[config.mk]
export PLATFORM = asap7
export DESIGN_NAME = fc_seq_ctrl
export DESIGN_NICKNAME = d
export VERILOG_FILES = /design/src/rtl/fc_seq_ctrl_pkg.sv /design/src/rtl/fc_seq_ctrl.sv
export SDC_FILE = /design/constraint.sdc
export NUM_CORES = 1
export LEC_CHECK = 0
export CORE_ASPECT_RATIO = 1.4
export CORE_UTILIZATION = 44
export CORNER = TC
export CTS_BUF_LIST = BUFx4_ASAP7_75t_R BUFx8_ASAP7_75t_R BUFx16f_ASAP7_75t_R
export DETAILED_ROUTE_END_ITERATION = 8
export DONT_BUFFER_PORTS = 1
export GPL_TIMING_DRIVEN = 0
export PLACE_DENSITY = 0.6
export SETUP_SLACK_MARGIN = 50.0
export SLEW_MARGIN = 20
export SYNTH_ARGS = -nofsm -noshare
export SYNTH_HDL_FRONTEND = slang
export SYNTH_SLANG_ARGS = --single-unit
[constraint.sdc]
# times in ps, capacitances in fF
create_clock -name clk -period 270 [get_ports clk]
set_clock_uncertainty 5 [all_clocks]
set_input_delay 27 -clock clk [delete_from_list [all_inputs] [get_ports clk]]
set_output_delay 27 -clock clk [all_outputs]
set_load 2 [all_outputs]
[src/rtl/fc_seq_ctrl_pkg.sv]
// Shared definitions for the fc sequencer: state encoding and default geometry
// used by the fc engine and the feature buffer.
package fc_seq_ctrl_pkg;

    localparam int DEF_DW      = 32;
    localparam int DEF_LANES   = 6;
    localparam int DEF_W_BITS  = 192;
    localparam int DEF_N_BEATS = 32;
    localparam int DEF_IV_GAP  = 1;
    localparam int DEF_N_OUT   = 10;
    localparam int DEF_TIMEOUT = 1024;

    typedef enum logic [1:0] {
        ST_IDLE   = 2'd0,
        ST_LOAD_W = 2'd1,
        ST_FEED   = 2'd2,
        ST_DRAIN  = 2'd3
    } state_t;

endpackage

[src/rtl/fc_seq_ctrl.sv]
// Sequencer for the binarized fc engine: loads weight bits, streams feature beats
// with paced fc_ivalid, collects results and reports done/err.
module fc_seq_ctrl
    import fc_seq_ctrl_pkg::*;
#(
    parameter int   DW      = DEF_DW,
    parameter int   LANES   = DEF_LANES,
    parameter int   W_BITS  = DEF_W_BITS,
    parameter int   N_BEATS = DEF_N_BEATS,
    parameter int   IV_GAP  = DEF_IV_GAP,
    parameter int   N_OUT   = DEF_N_OUT,
    parameter logic W_INV   = 1'b1,
    parameter int   TIMEOUT = DEF_TIMEOUT
) (
    input  logic                   clk,
    input  logic                   rstn,
    input  logic                   start,
    input  logic                   reload_w,
    output logic                   busy,
    output logic                   done,
    output logic                   err,
    output logic                   w_rd_en,
    output logic [7:0]             w_rd_addr,
    input  logic                   w_rd_data,
    output logic                   f_rd_en,
    output logic [4:0]             f_rd_addr,
    input  logic [LANES*DW-1:0]    f_rd_data,
    output logic                   fc_weight_en,
    output logic                   fc_weight,
    output logic                   fc_ivalid,
    output logic signed [DW-1:0]   fc_din_0,
    output logic signed [DW-1:0]   fc_din_1,
    output logic signed [DW-1:0]   fc_din_2,
    output logic signed [DW-1:0]   fc_din_3,
    output logic signed [DW-1:0]   fc_din_4,
    output logic signed [DW-1:0]   fc_din_5,
    input  logic                   fc_ovalid,
    input  logic signed [DW-1:0]   fc_dout,
    output logic                   res_valid,
    output logic [3:0]             res_idx,
    output logic signed [DW-1:0]   res_data,
    output logic [1:0]             dbg_state
);

    localparam logic [8:0]  W_LAST    = 9'(W_BITS);
    localparam logic [4:0]  BEAT_LAST = 5'(N_BEATS - 1);
    localparam logic [3:0]  GAP_LAST  = 4'(IV_GAP);
    localparam logic [3:0]  OUT_N     = 4'(N_OUT);
    localparam logic [3:0]  OUT_LAST  = 4'(N_OUT - 1);
    localparam logic [10:0] TO_LAST   = 11'(TIMEOUT - 1);

    state_t        state_q, state_d;
    logic          w_loaded;
    logic [8:0]    lcnt;
    logic [4:0]    fa;
    logic [3:0]    ph;
    logic [3:0]    rcnt;
    logic [10:0]   tcnt;
    logic          accept_start, accept_res, all_in, finish, timeout;
    logic [DW-1:0] din_q   [LANES];
    logic [DW-1:0] din_out [LANES];

    always_ff @(posedge clk or negedge rstn) begin
        if (!rstn) state_q <= ST_IDLE;
        else       state_q <= state_d;
    end

    always_comb begin
        state_d      = state_q;
        w_rd_en      = 1'b0;
        f_rd_en      = 1'b0;
        fc_ivalid    = 1'b0;
        accept_start = 1'b0;
        finish       = 1'b0;
        timeout      = 1'b0;
        accept_res   = fc_ovalid && (state_q == ST_FEED || state_q == ST_DRAIN) && (rcnt < OUT_N);
        all_in       = (rcnt == OUT_N) || (accept_res && rcnt == OUT_LAST);
        case (state_q)
            ST_IDLE: begin
                if (start) begin
                    accept_start = 1'b1;
                    state_d      = (reload_w || !w_loaded) ? ST_LOAD_W : ST_FEED;
                end
            end
            ST_LOAD_W: begin
                w_rd_en = (lcnt < W_LAST);
                if (lcnt == W_LAST) state_d = ST_FEED;
            end
            ST_FEED: begin
                // ph 0 reads a beat, ph 1 presents it; the next read lands on the last gap cycle
                f_rd_en   = (ph == 4'd0);
                fc_ivalid = (ph == 4'd1);
                if (fc_ivalid && fa == BEAT_LAST) begin
                    if (all_in) begin
                        finish  = 1'b1;
                        state_d = ST_IDLE;
                    end else begin
                        state_d = ST_DRAIN;
                    end
                end
            end
            ST_DRAIN: begin
                if (all_in) begin
                    finish  = 1'b1;
                    state_d = ST_IDLE;
                end else if (tcnt == TO_LAST) begin
                    timeout = 1'b1;
                    finish  = 1'b1;
                    state_d = ST_IDLE;
                end
            end
            default: state_d = ST_IDLE;
        endcase
    end

    always_ff @(posedge clk or negedge rstn) begin
        if (!rstn) begin
            done         <= 1'b0;
            err          <= 1'b0;
            w_loaded     <= 1'b0;
            fc_weight_en <= 1'b0;
            res_valid    <= 1'b0;
            res_idx      <= '0;
            res_data     <= '0;
            lcnt         <= '0;
            fa           <= '0;
            ph           <= '0;
            rcnt         <= '0;
            tcnt         <= '0;
        end else begin
            done         <= finish;
            fc_weight_en <= w_rd_en;
            res_valid    <= accept_res;
            if (accept_start) begin
                err  <= 1'b0;
                lcnt <= '0;
                fa   <= '0;
                ph   <= '0;
                rcnt <= '0;
                tcnt <= '0;
            end else begin
                if (timeout) err <= 1'b1;
                if (state_q == ST_LOAD_W) begin
                    lcnt <= lcnt + 9'd1;
                    if (lcnt == W_LAST) w_loaded <= 1'b1;
                end
                if (state_q == ST_FEED) begin
                    ph <= (ph == GAP_LAST) ? 4'd0 : ph + 4'd1;
                    if (fc_ivalid) fa <= fa + 5'd1;
                end
                if (state_q == ST_DRAIN) tcnt <= tcnt + 11'd1;
                if (accept_res) begin
                    res_data <= fc_dout;
                    res_idx  <= rcnt;
                    rcnt     <= rcnt + 4'd1;
                end
            end
        end
    end

    // Lanes pass straight through on the ivalid cycle and are held afterwards.
    always_ff @(posedge clk or negedge rstn) begin
        if (!rstn) begin
            for (int i = 0; i < LANES; i++) din_q[i] <= '0;
        end else if (fc_ivalid) begin
            for (int i = 0; i < LANES; i++) din_q[i] <= f_rd_data[i*DW +: DW];
        end
    end

    always_comb begin
        for (int i = 0; i < LANES; i++) begin
            din_out[i] = fc_ivalid ? f_rd_data[i*DW +: DW] : din_q[i];
        end
    end

    assign fc_din_0  = din_out[0];
    assign fc_din_1  = din_out[1];
    assign fc_din_2  = din_out[2];
    assign fc_din_3  = din_out[3];
    assign fc_din_4  = din_out[4];
    assign fc_din_5  = din_out[5];
    assign fc_weight = fc_weight_en & (w_rd_data ^ W_INV);
    assign w_rd_addr = lcnt[7:0];
    assign f_rd_addr = fa;
    assign busy      = (state_q != ST_IDLE);
    assign dbg_state = state_q;

endmodule

## Word-level counts from Yosys, hierarchy flattened

Index checks and enable logic that the tools add are counted.

| word-level totals | value |
|---|---|
| register bits after elaboration | 268 |
| input bits | 230 |
| output and inout port bits | 252 |
| logic and storage cells | 103 |

| operators by class | value |
|---|---|
| add/sub/neg operators | 5 |
| $lt $le $gt $ge | 2 |
| equality and inequality tests | 13 |
| muxes and demuxes | 40 |
| bitwise logic cells | 3 |
| reduce and logical (&&, ||, !) cells | 21 |

Operators by type and width:

| cell | number |
|---|---|
| 2-to-1 mux 32 bit | 6 |
| 2-to-1 mux 11 bit | 2 |
| 2-to-1 mux 4 bit | 5 |
| 2-to-1 mux 9 bit | 2 |
| 2-to-1 mux 5 bit | 3 |
| 2-to-1 mux 2 bit | 7 |
| nonzero test 2 bit | 7 |
| 2-to-1 mux 1 bit | 13 |
| adder 11 x 1 -> 11 bit (second input constant) | 1 |
| == test 11 x 10 -> 1 bit (second input constant) | 1 |
| adder 9 x 1 -> 9 bit (second input constant) | 1 |
| == test 9 x 8 -> 1 bit (second input constant) | 1 |
| less-than comparator 9 x 8 -> 1 bit (second input constant) | 1 |
| adder 4 x 1 -> 4 bit (second input constant) | 2 |
| == test 4 bit (second input constant) | 2 |
| one-hot mux 2 bit (4 select lines) | 1 |
| adder 5 x 1 -> 5 bit (second input constant) | 1 |
| == test 5 bit (second input constant) | 1 |
| == test 2 bit (second input constant) | 2 |
| == test 4 x 1 -> 1 bit (second input constant) | 1 |
| logical AND 1 bit | 4 |
| logical NOT 4 bit | 1 |
| less-than comparator 4 bit (second input constant) | 1 |
| inequality test 2 bit (second input constant) | 2 |
| other kinds (12) | 16 |

## Logic depth before layout (Yosys ltp)

Gate-level depths: netlist of the first run.

| depth | value |
|---|---|
| depth in word-level cells | 10 |
| mapped depth | 8 |
| mapped depth without buffers | 7 |

## Worst setup path after synthesis of the first run

OpenSTA, ideal clock, no wires.

| timing path | value |
|---|---|
| kind | reg-to-output |
| start point | register ph[1] |
| end point | output fc_din_0[10] |
| arrival time | 265.8 ps |
| required time | 238.0 ps |
| slack | -27.8 ps |
| cell stages (with the launch flop) | 9 |
| path buffers | 2 |
| cell sequence | DFFASRHQNx1 > AND3x1 > AND2x2 > NAND2x2 > INVx2 > BUFx3 > BUFx3 > NOR2x1 > AO21x1 |

| on the way | value |
|---|---|
| longest elaborated chain between the ends | 3 |

Ends and longest elaborated chain:

| item | RTL line | RTL |
|---|---|---|
| start: declaration | fc_seq_ctrl.sv:56 | `logic [3:0] ph;` |
| start signal: assignment | fc_seq_ctrl.sv:148 | `ph <= (ph == GAP_LAST) ? 4'd0 : ph + 4'd1;` |
| == test 4 x 1 -> 1 bit | fc_seq_ctrl.sv:92 | `fc_ivalid = (ph == 4'd1);` |
| 2-to-1 mux 1 bit | fc_seq_ctrl.sv:78 | `case (state_q)` |
| 2-to-1 mux 32 bit | fc_seq_ctrl.sv:172 | `din_out[i] = fc_ivalid ? f_rd_data[i*DW +: DW] : din_q[i];` |
| end: declaration | fc_seq_ctrl.sv:31 | `output logic signed [DW-1:0] fc_din_0,` |

No other way between the ends.

## Final worst setup path of the first run

| timing path | value |
|---|---|
| start point | register ph[1] |
| end point | output fc_din_4[7] |

| on the way | value |
|---|---|
| longest elaborated chain between the ends | 3 |

Ends and longest elaborated chain:

| item | RTL line | RTL |
|---|---|---|
| == test 4 x 1 -> 1 bit | fc_seq_ctrl.sv:92 |  |
| 2-to-1 mux 1 bit | fc_seq_ctrl.sv:78 |  |
| 2-to-1 mux 32 bit | fc_seq_ctrl.sv:172 |  |
| end: declaration | fc_seq_ctrl.sv:35 | `output logic signed [DW-1:0] fc_din_4,` |

No other way between the ends.

==> metrics, run 1 <==
P_leak=214 nW; initial core utilization=0.448; run status=finished, violations left; library cell occupying the most area in the post-synthesis netlist=DFFASRHQNx1_ASAP7_75t_R; # fillers=1456; vias in the first global route=11600; IR drop worst, VDD=11.6 mV; signed area change from the synthesized netlist to the final layout=59.2%; count of cells along the worst hold path=2; area share of the largest cell type after synthesis=0.612; worst min-delay path startpoint=f_rd_data[159]; TritonCTS clock tree=built; Tmin final=384 ps; Post-route DRC=0; setup repair after global routing missed its margin=yes; critical register-to-register path startpoint=tcnt[0]; Clock Path Buffers=3; max-slew violation count=0; Netlist Area Pre-Place=166 um2; share of cells above drive strength 1=0.616; vias per std cell=6.51; path category of the worst min-delay check=input port to flip-flop; wire length of the first global-routing pass=6670 um; Clk pin slew, worst setup/hold paths=21 ps; largest net degree at the start of global routing=269; dominant combinational cell family by area after synthesis=simple AND/OR/NAND/NOR gates; wire length per cell=2.37 um; adder and majority cell fraction of the synthesized area=0; placeable core region=371 um2; register bit total from synthesis=268; compound-gate portion of the synthesized area=0.158; number of top-level pins=482; type of element launching the critical path=flip-flop; violation count after the first detailed-route iteration=345; Max Fanout on Critical Path=10; global-route usage over all layers=0.114; final RePlAce weighted congestion=0.585; final antenna-violating net count=0; number of cells in the design after placement=1459; setup slack of the critical path after layout=-114 ps; clock tree sinks=268; Detailed Place HPWL=3210 um; total power consumption of the routed design=5.25 mW; achievable clock frequency=2.60 GHz; minimum hold slack=-26.6 ps; number of clock buffers inserted by TritonCTS=15; hold path endpoint=din_q[63]; portion of the clock cycle consumed by the worst path in the final layout=1.42; worst endpoint required time=238 ps; total number of H-tree levels=1; share of the synthesized netlist area taken by xor and xnor gates=0.00386; final hold violations=39; sequential fraction of the synthesis area=0.612; Slew @ Worst Pin=212 ps; post-route insts no fill=2207; violations in the final reports=hold timing, setup timing; r2r setup slk=-35 ps; power per cell area=19900 mW/mm2; Worst Setup Path Type=flip-flop to primary output; number of instances in the synthesized netlist=1024; Synthesis Warnings=1; crit end category=primary output; average footprint of a synthesized cell=0.162 um2; worst r2r dst=dbg_state[0]; cell types occupying the most area after synthesis=DFFASRHQNx1_ASAP7_75t_R (61%), AO21x1_ASAP7_75t_R (13%), NOR2x1_ASAP7_75t_R (12%); count of cells along the worst register-to-register path=5; NumNets Final=2264; antenna cells=0; Detailed Routing Iterations Pass 1=4; Buffers on Ports=0; number of vias after detailed routing=14400; number of endpoints failing setup at the final stage=398; post-detailed-routing wire length=5230 um; Die X-Extent=18.4 um; clock root cell=BUFx8_ASAP7_75t_R; final global-route overflow total=0; row count=84; count of maximum capacitance violations=0; Crit path arrival time=352 ps; Max-Slew Margin vs Limit=0.338; height of the chip=25.0 um; fraction of the mapped netlist area in simple logic gates=0.174; total die area=460 um2; Clk Latency, worst-skew pair=85 ps; count of different cell masters after synthesis=33
==> stage by stage <==
step / cell area [um2] / util / hold slack, ps / setup slack, ps / TNS [ps]
floorplan: 191 / - / 0.837 / -22.5 / -5638
global placement: 196 / 0.528 / 6.87 / -50.7 / -16572
detailed placement: 196 / 0.528 / 6.60 / -54.9 / -17842
CTS: 230 / 0.621 / -84.6 / -110 / -22490
global route: 264 / 0.713 / -30.8 / -126 / -26914
finish: 264 / 0.713 / -26.6 / -114 / -22890
==> area by class of cell <==
cell class / count / area, um2 / area share
inverters: 73 / 3.32 / 0.0126
well taps: 168 / 4.90 / 0.0185
plain buffers: 69 / 11.4 / 0.0430
repair inverters: 1 / 0.0583 / 0.000221
multi-input cells: 613 / 69.7 / 0.264
clock inverters: 5 / 0.423 / 0.00160
tie cells: 268 / 11.7 / 0.0443
flip-flops and latches: 268 / 102 / 0.384
repair buffers: 725 / 56.8 / 0.215
clock buffers: 17 / 4.58 / 0.0173
==> cells in the mapped netlist <==
| master | n |
|---|---|
| OR5x1_ASAP7_75t_R | 2 |
| DFFASRHQNx1_ASAP7_75t_R | 268 |
| NOR3x1_ASAP7_75t_R | 3 |
| BUFx3_ASAP7_75t_R | 23 |
| AO21x2_ASAP7_75t_R | 2 |
| AO32x1_ASAP7_75t_R | 1 |
| OR2x2_ASAP7_75t_R | 13 |
| AO21x1_ASAP7_75t_R | 243 |
| AND2x2_ASAP7_75t_R | 13 |
| OAI22x1_ASAP7_75t_R | 2 |
| AO31x2_ASAP7_75t_R | 1 |
| NAND2x2_ASAP7_75t_R | 1 |
| OR3x1_ASAP7_75t_R | 14 |
| AND3x1_ASAP7_75t_R | 15 |
| TIEHIx1_ASAP7_75t_R | 1 |
| AO221x2_ASAP7_75t_R | 1 |
| AND5x1_ASAP7_75t_R | 2 |
| AOI221x1_ASAP7_75t_R | 1 |
| NOR2x1_ASAP7_75t_R | 231 |
| INVx1_ASAP7_75t_R | 72 |
| BUFx6f_ASAP7_75t_R | 1 |
| OR4x2_ASAP7_75t_R | 2 |
| XNOR2x2_ASAP7_75t_R | 3 |
| BUFx2_ASAP7_75t_R | 45 |
| XOR2x2_ASAP7_75t_R | 1 |
| INVx2_ASAP7_75t_R | 1 |
| AND4x1_ASAP7_75t_R | 4 |
| OA211x2_ASAP7_75t_R | 7 |
| AOI21x1_ASAP7_75t_R | 4 |
| OA21x2_ASAP7_75t_R | 16 |
| OR4x1_ASAP7_75t_R | 6 |
| NAND2x1_ASAP7_75t_R | 17 |
| OAI21x1_ASAP7_75t_R | 8 |
==> layout by cell type (no fill, tap or decap), types with 7 or more instances in the layout <==
cell type	n
BUFx2_ASAP7_75t_R	684
DFFASRHQNx1_ASAP7_75t_R	268
TIEHIx1_ASAP7_75t_R	268
AO21x2_ASAP7_75t_R	192
NOR2x2_ASAP7_75t_R	178
INVx1_ASAP7_75t_R	70
NOR2x1_ASAP7_75t_R	53
AO21x1_ASAP7_75t_R	53
BUFx3_ASAP7_75t_R	41
BUFx12f_ASAP7_75t_R	38
BUFx6f_ASAP7_75t_R	16
OA21x2_ASAP7_75t_R	16
AND3x1_ASAP7_75t_R	13
BUFx4f_ASAP7_75t_R	13
OR2x2_ASAP7_75t_R	13
OR3x1_ASAP7_75t_R	13
AND2x2_ASAP7_75t_R	12
NAND2x1_ASAP7_75t_R	12
BUFx16f_ASAP7_75t_R	12
OAI21x1_ASAP7_75t_R	8
OA211x2_ASAP7_75t_R	7
==> what timing repair did <==
action                                  4_1_cts  5_1_grt
pin swaps                                     4       13
cloned                                        6       10
setup buffers                                13       24
endpoints found under the setup margin      472      482
endpoints found under the hold margin       506      379
gates resized for setup                     236       71
hold buffers                                302      369
==> cell families (layout without fill, tap and decap cells) <==
logic type	count (synthesis)	after routing
buffers and inverters	142	890
xor gates and xnor gates	4	4
and+or+nand+nor	323	323
other	1	268
DFF	268	268
AOI/OAI and AO/OA	286	286
==> per-layer routing <==
layer  vias to the layer above  wire (um)  GRT usage  part of all wire
M6                           0          0          0                 0
M7                           -          0          0                 0
M2                        7714       1550      0.237              0.30
M5                           0        305     0.0383             0.058
M3                        1331       2630      0.233              0.50
M1                        5053          -          -                 -
M4                         263        748     0.0519              0.14
==> sequential cells by signal, indices dropped and copies added (netlist names) <==
name          cells
lcnt              9
w_loaded          1
ph                4
f_rd_addr         5
fc_weight_en      1
din_q           192
done              1
res_valid         1
rcnt              4
res_idx           4
tcnt             11
dbg_state         2
res_data         32
err               1
==> power breakdown <==
| group | switching (mW) | internal [mW] | total, mW |
|---|---|---|---|
| Sequential | 0.377 | 1.70 | 2.08 |
| Clock | 0.401 | 0.366 | 0.767 |
| Combinational | 1.20 | 1.20 | 2.41 |
| Total | 1.98 | 3.27 | 5.25 |
==> how the worst max path moves through the flow <==
stage	from	to	slack, ps
2_1_floorplan	ph[1]	fc_din_0[10]	-22
3_3_place_gp	ph[1]	fc_din_0[30]	-51
3_5_place_dp	ph[1]	fc_din_0[15]	-55
4_1_cts	ph[2]	fc_din_0[15]	-110
5_1_grt	ph[1]	fc_din_4[7]	-126
6_report	ph[1]	fc_din_4[7]	-114
==> critical path: stages (launching register included) <==
cell                     delay, ps
DFFASRHQNx1_ASAP7_75t_R         64
AND3x1_ASAP7_75t_R              31
AND2x2_ASAP7_75t_R              26
NAND2x2_ASAP7_75t_R             17
INVx5_ASAP7_75t_R               20
BUFx12f_ASAP7_75t_R             28
BUFx12f_ASAP7_75t_R             25
NOR2x1_ASAP7_75t_R              13
AO21x2_ASAP7_75t_R              33
Note: power is estimated with default switching activity, not from simulation.
==> inputs of run 2 (changes only) <==
Settings changed: ABC_AREA from default to 1, CORE_UTILIZATION 44 to 57, GPL_TIMING_DRIVEN 0 to default, PLACE_DENSITY 0.6 to 0.75.
==> run 2 against run 1 <==
The flow still finishes with violations (hold timing, setup timing). Register-to-register slack improved by 13 ps. Via count rose by 7.8%. Non-clock buffer count shrank 54. Utilization up 13 points. Final cell count is 1.1% lower. Die area fell by 18%. Largest power group unchanged.
==> metrics, run 2 <==
Crit path arrival time=364 ps (+11 ps); most used cells in the layout excluding fill and tap cells=BUFx2_ASAP7_75t_R (665), DFFASRHQNx1_ASAP7_75t_R (268), TIEHIx1_ASAP7_75t_R (268), NOR2x1_ASAP7_75t_R (236), AO21x2_ASAP7_75t_R (150); Synthesis Warnings=1 (unchanged); share of cells above drive strength 1=0.483 (-0.134); final instance area=249 um2 (-5.7%); Die X-Extent=16.7 um (-9.4%); Clk Latency, worst-skew pair=102 ps (+17 ps); registers with the most flip-flops=din_q: 192 flops, res_data: 32 flops, tcnt: 11 flops; power per cell area=24300 mW/mm2 (+22%); register bit total from synthesis=268 (unchanged); wire length of the first global-routing pass=6520 um (-2.3%); IR drop worst, VDD=8.32 mV (-29%); number of vias after detailed routing=15500 (+7.8%); count of maximum capacitance violations=0 (unchanged); wire length per cell=2.70 um (+14%); summed negative setup slack over all endpoints=-23221 ps (-331 ps); initial core utilization=0.581 (+0.134); violations in the final reports=hold timing, setup timing; Cell Chain, Critical Path=INVx8 > NOR2x2 > INVx3 > NOR2x2 > BUFx12f > BUFx24 > NOR2x1 > AO21x2; count of different cell masters after synthesis=34 (+3.0%); library cell occupying the most area in the post-synthesis netlist=DFFASRHQNx1_ASAP7_75t_R; Slew @ Worst Pin=278 ps (+65.8 ps); clock root cell=BUFx4_ASAP7_75t_R; area share of the largest cell type after synthesis=0.590 (-0.0221); commonest non-fill, non-tap cell in the layout=BUFx2_ASAP7_75t_R; Detailed Place HPWL=3010 um (-6.4%); worst endpoint required time=238 ps (about the same); final RePlAce weighted congestion=0.600 (+2.4%); achievable clock frequency=2.53 GHz (-2.9%); Tmin final=396 ps (+11.5 ps); row count=75 (-11%); type of element launching the critical path=flip-flop; portion of the clock cycle consumed by the worst path in the final layout=1.47 (+0.0424); top-count cell post-synth=DFFASRHQNx1_ASAP7_75t_R; max-slew violation count=0 (unchanged); number of instances in the synthesized netlist=1045 (+2.1%); fraction of synthesis flops using an asynchronous set or reset pin=1.00 (unchanged); clock tree sinks=268 (unchanged); number of clock buffers inserted by TritonCTS=29 (+14); sequential share of power=0.352 (-0.044); largest net degree at the start of global routing=269 (unchanged); total die area=377 um2 (-18%); placeable core region=296 um2 (-20%); Critical-path top delay cell=DFFASRHQNx1_ASAP7_75t_R; Buffers on Ports=0 (unchanged); violation count after the first detailed-route iteration=473 (+37%); slowest stage delay, CP=81 ps (+17 ps); internal power component=3.57 mW (+9.0%); # fillers=844 (-42%); Max-Slew Margin vs Limit=0.132 (-0.206); path category of the worst min-delay check=input port to flip-flop; height of the chip=22.6 um (-9.7%); Cell Area, Placed=187 um2 (-4.7%); Bufs and invs on worst path=4 (+1); switching power as a share of total power=0.412 (+0.0347); run status=finished, violations left; average footprint of a synthesized cell=0.165 um2 (+1.7%); Clock Power Share=0.139 (-0.007); Max Fanout on Critical Path=10 (unchanged); Netlist Area Pre-Place=172 um2 (+3.7%); switching component of the power=2.50 mW (+26%); Worst Setup Path Type=flip-flop to primary output; TritonCTS clock tree=built; global-route usage over all layers=0.135 (+0.0214); crit end category=primary output; vias in the first global route=11700 (+0.90%); kind of cell with the highest combined delay on the critical path=buffers and inverters; Post-route DRC=0 (unchanged); cell types occupying the most area after synthesis=DFFASRHQNx1_ASAP7_75t_R (59%), NOR2x1_ASAP7_75t_R (13%), AO21x1_ASAP7_75t_R (7.5%); minimum hold slack=-46.3 ps (-19.8 ps); Clk pin slew, worst setup/hold paths=18 ps (-4 ps); most frequent cells after synthesis=DFFASRHQNx1_ASAP7_75t_R (268), NOR2x1_ASAP7_75t_R (255), AO21x1_ASAP7_75t_R (148); total number of H-tree levels=1 (unchanged); total power consumption of the routed design=6.06 mW (+15%); number of cells in the design after placement=1450 (-0.62%); Comb pwr share=0.509 (+0.051); Clock Path Buffers=3 (unchanged); vias per std cell=7.10 (+9.1%); setup slack of the critical path after layout=-126 ps (-11.5 ps); largest register by flop count=din_q; signed area change from the synthesized netlist to the final layout=44.7%; setup repair after global routing missed its margin=yes; number of top-level pins=482 (unchanged); P_leak=178 nW (-17%); sequential fraction of the synthesis area=0.590 (-0.0221); most instantiated flip-flop cell in the synthesis netlist=DFFASRHQNx1_ASAP7_75t_R; final global-route overflow total=0 (unchanged); number of endpoints failing setup at the final stage=362 (-9.0%); final hold violations=226 (+480%); post-route insts no fill=2182 (-1.1%); Detailed Routing Iterations Pass 1=4 (unchanged); flip-flop count of the largest register after layout=192 (unchanged); NumNets Final=2250 (-0.62%); post-detailed-routing wire length=5880 um (+12%); antenna cells=0 (unchanged); final antenna-violating net count=0 (unchanged); most used cell along the critical path=NOR2x2_ASAP7_75t_R
[run 2: worst register-to-register path: cells and delay by family (launching register included)]
family / cells / stage delay [ps]
simple gates: 4 / 81
compound gates: 1 / 14
flops: 1 / 75
buf+inv: 4 / 98
[run 2: repair_timing]
action	CTS	global route
gates resized for setup	61	50
pin swaps	0	6
cloned	1	10
hold endpoints to repair	528	385
endpoints found under the setup margin	511	517
setup buffers	1	10
hold buffers	301	364
[run 2: kinds of logic (layout without fill, tap and decap cells)]
kind of cell	count (synthesis)	in the layout	share of synthesized area
compound gates	291	291	0.164
flops	268	268	0.590
xor+xnor	1	1	0.000931
other cells	1	268	0.000254
buf+inv	158	878	0.0743
simple gates	326	326	0.171
[run 2: power by group through the flow]
stage                     registers [mW]  logic (mW)  clock network, mW
after floorplan                     2.09        2.27                  0
after global placement              2.11        2.48                  0
after detailed placement            2.11        2.50                  0
after CTS                           2.09        2.69              0.824
after global routing                2.15        3.16              0.875
final                               2.13        3.09              0.841
[run 2: worst paths after layout]
| kind | from | to | slack, ps | cells past startpoint |
|---|---|---|---|---|
| max reg2reg | dbg_state[1] | tcnt[2] | -22 | 9 |
| min in group asynchronous | rstn | din_q[85] | 6 | 6 |
| max | dbg_state[0] | fc_din_3[21] | -126 | 8 |
| min | f_rd_data[38] | din_q[134] | -46 | 2 |
| min reg2reg | tcnt[9] | tcnt[9] | 58 | 1 |
| max in group asynchronous | rstn | din_q[171] | 60 | 7 |
[run 2: metal layers]
layer	vias to the layer above	GRT usage	routed length [um]
M1	5012	-	-
M2	7909	0.252	1360
M3	2119	0.290	2950
M4	431	0.0634	1050
M5	8	0.0602	508
M6	6	0	3
M7	-	0	7
[run 2: per-stage QoR]
step                setup WS (ps)  utilization  hold WS (ps)
floorplan                   -10.5            -         0.837
global placement            -7.83        0.630          5.78
detailed placement          -11.3        0.630          7.71
CTS                          -117        0.734          -102
global route                 -138        0.841         -54.3
finish                       -126        0.841         -46.3
[run 2: cell type report]
class                           count  area, um2  share of cell area
Tap cell                          150       4.37              0.0175
Multi-Input combinational cell    618       59.8               0.240
Sequential cell                   268        102               0.408
Inverter                           95       4.33              0.0174
Tie cell                          268       11.7              0.0470
Clock buffer                       42       6.33              0.0254
Clock inverter                      1     0.0583            0.000234
Timing Repair Buffer              740       61.0               0.245
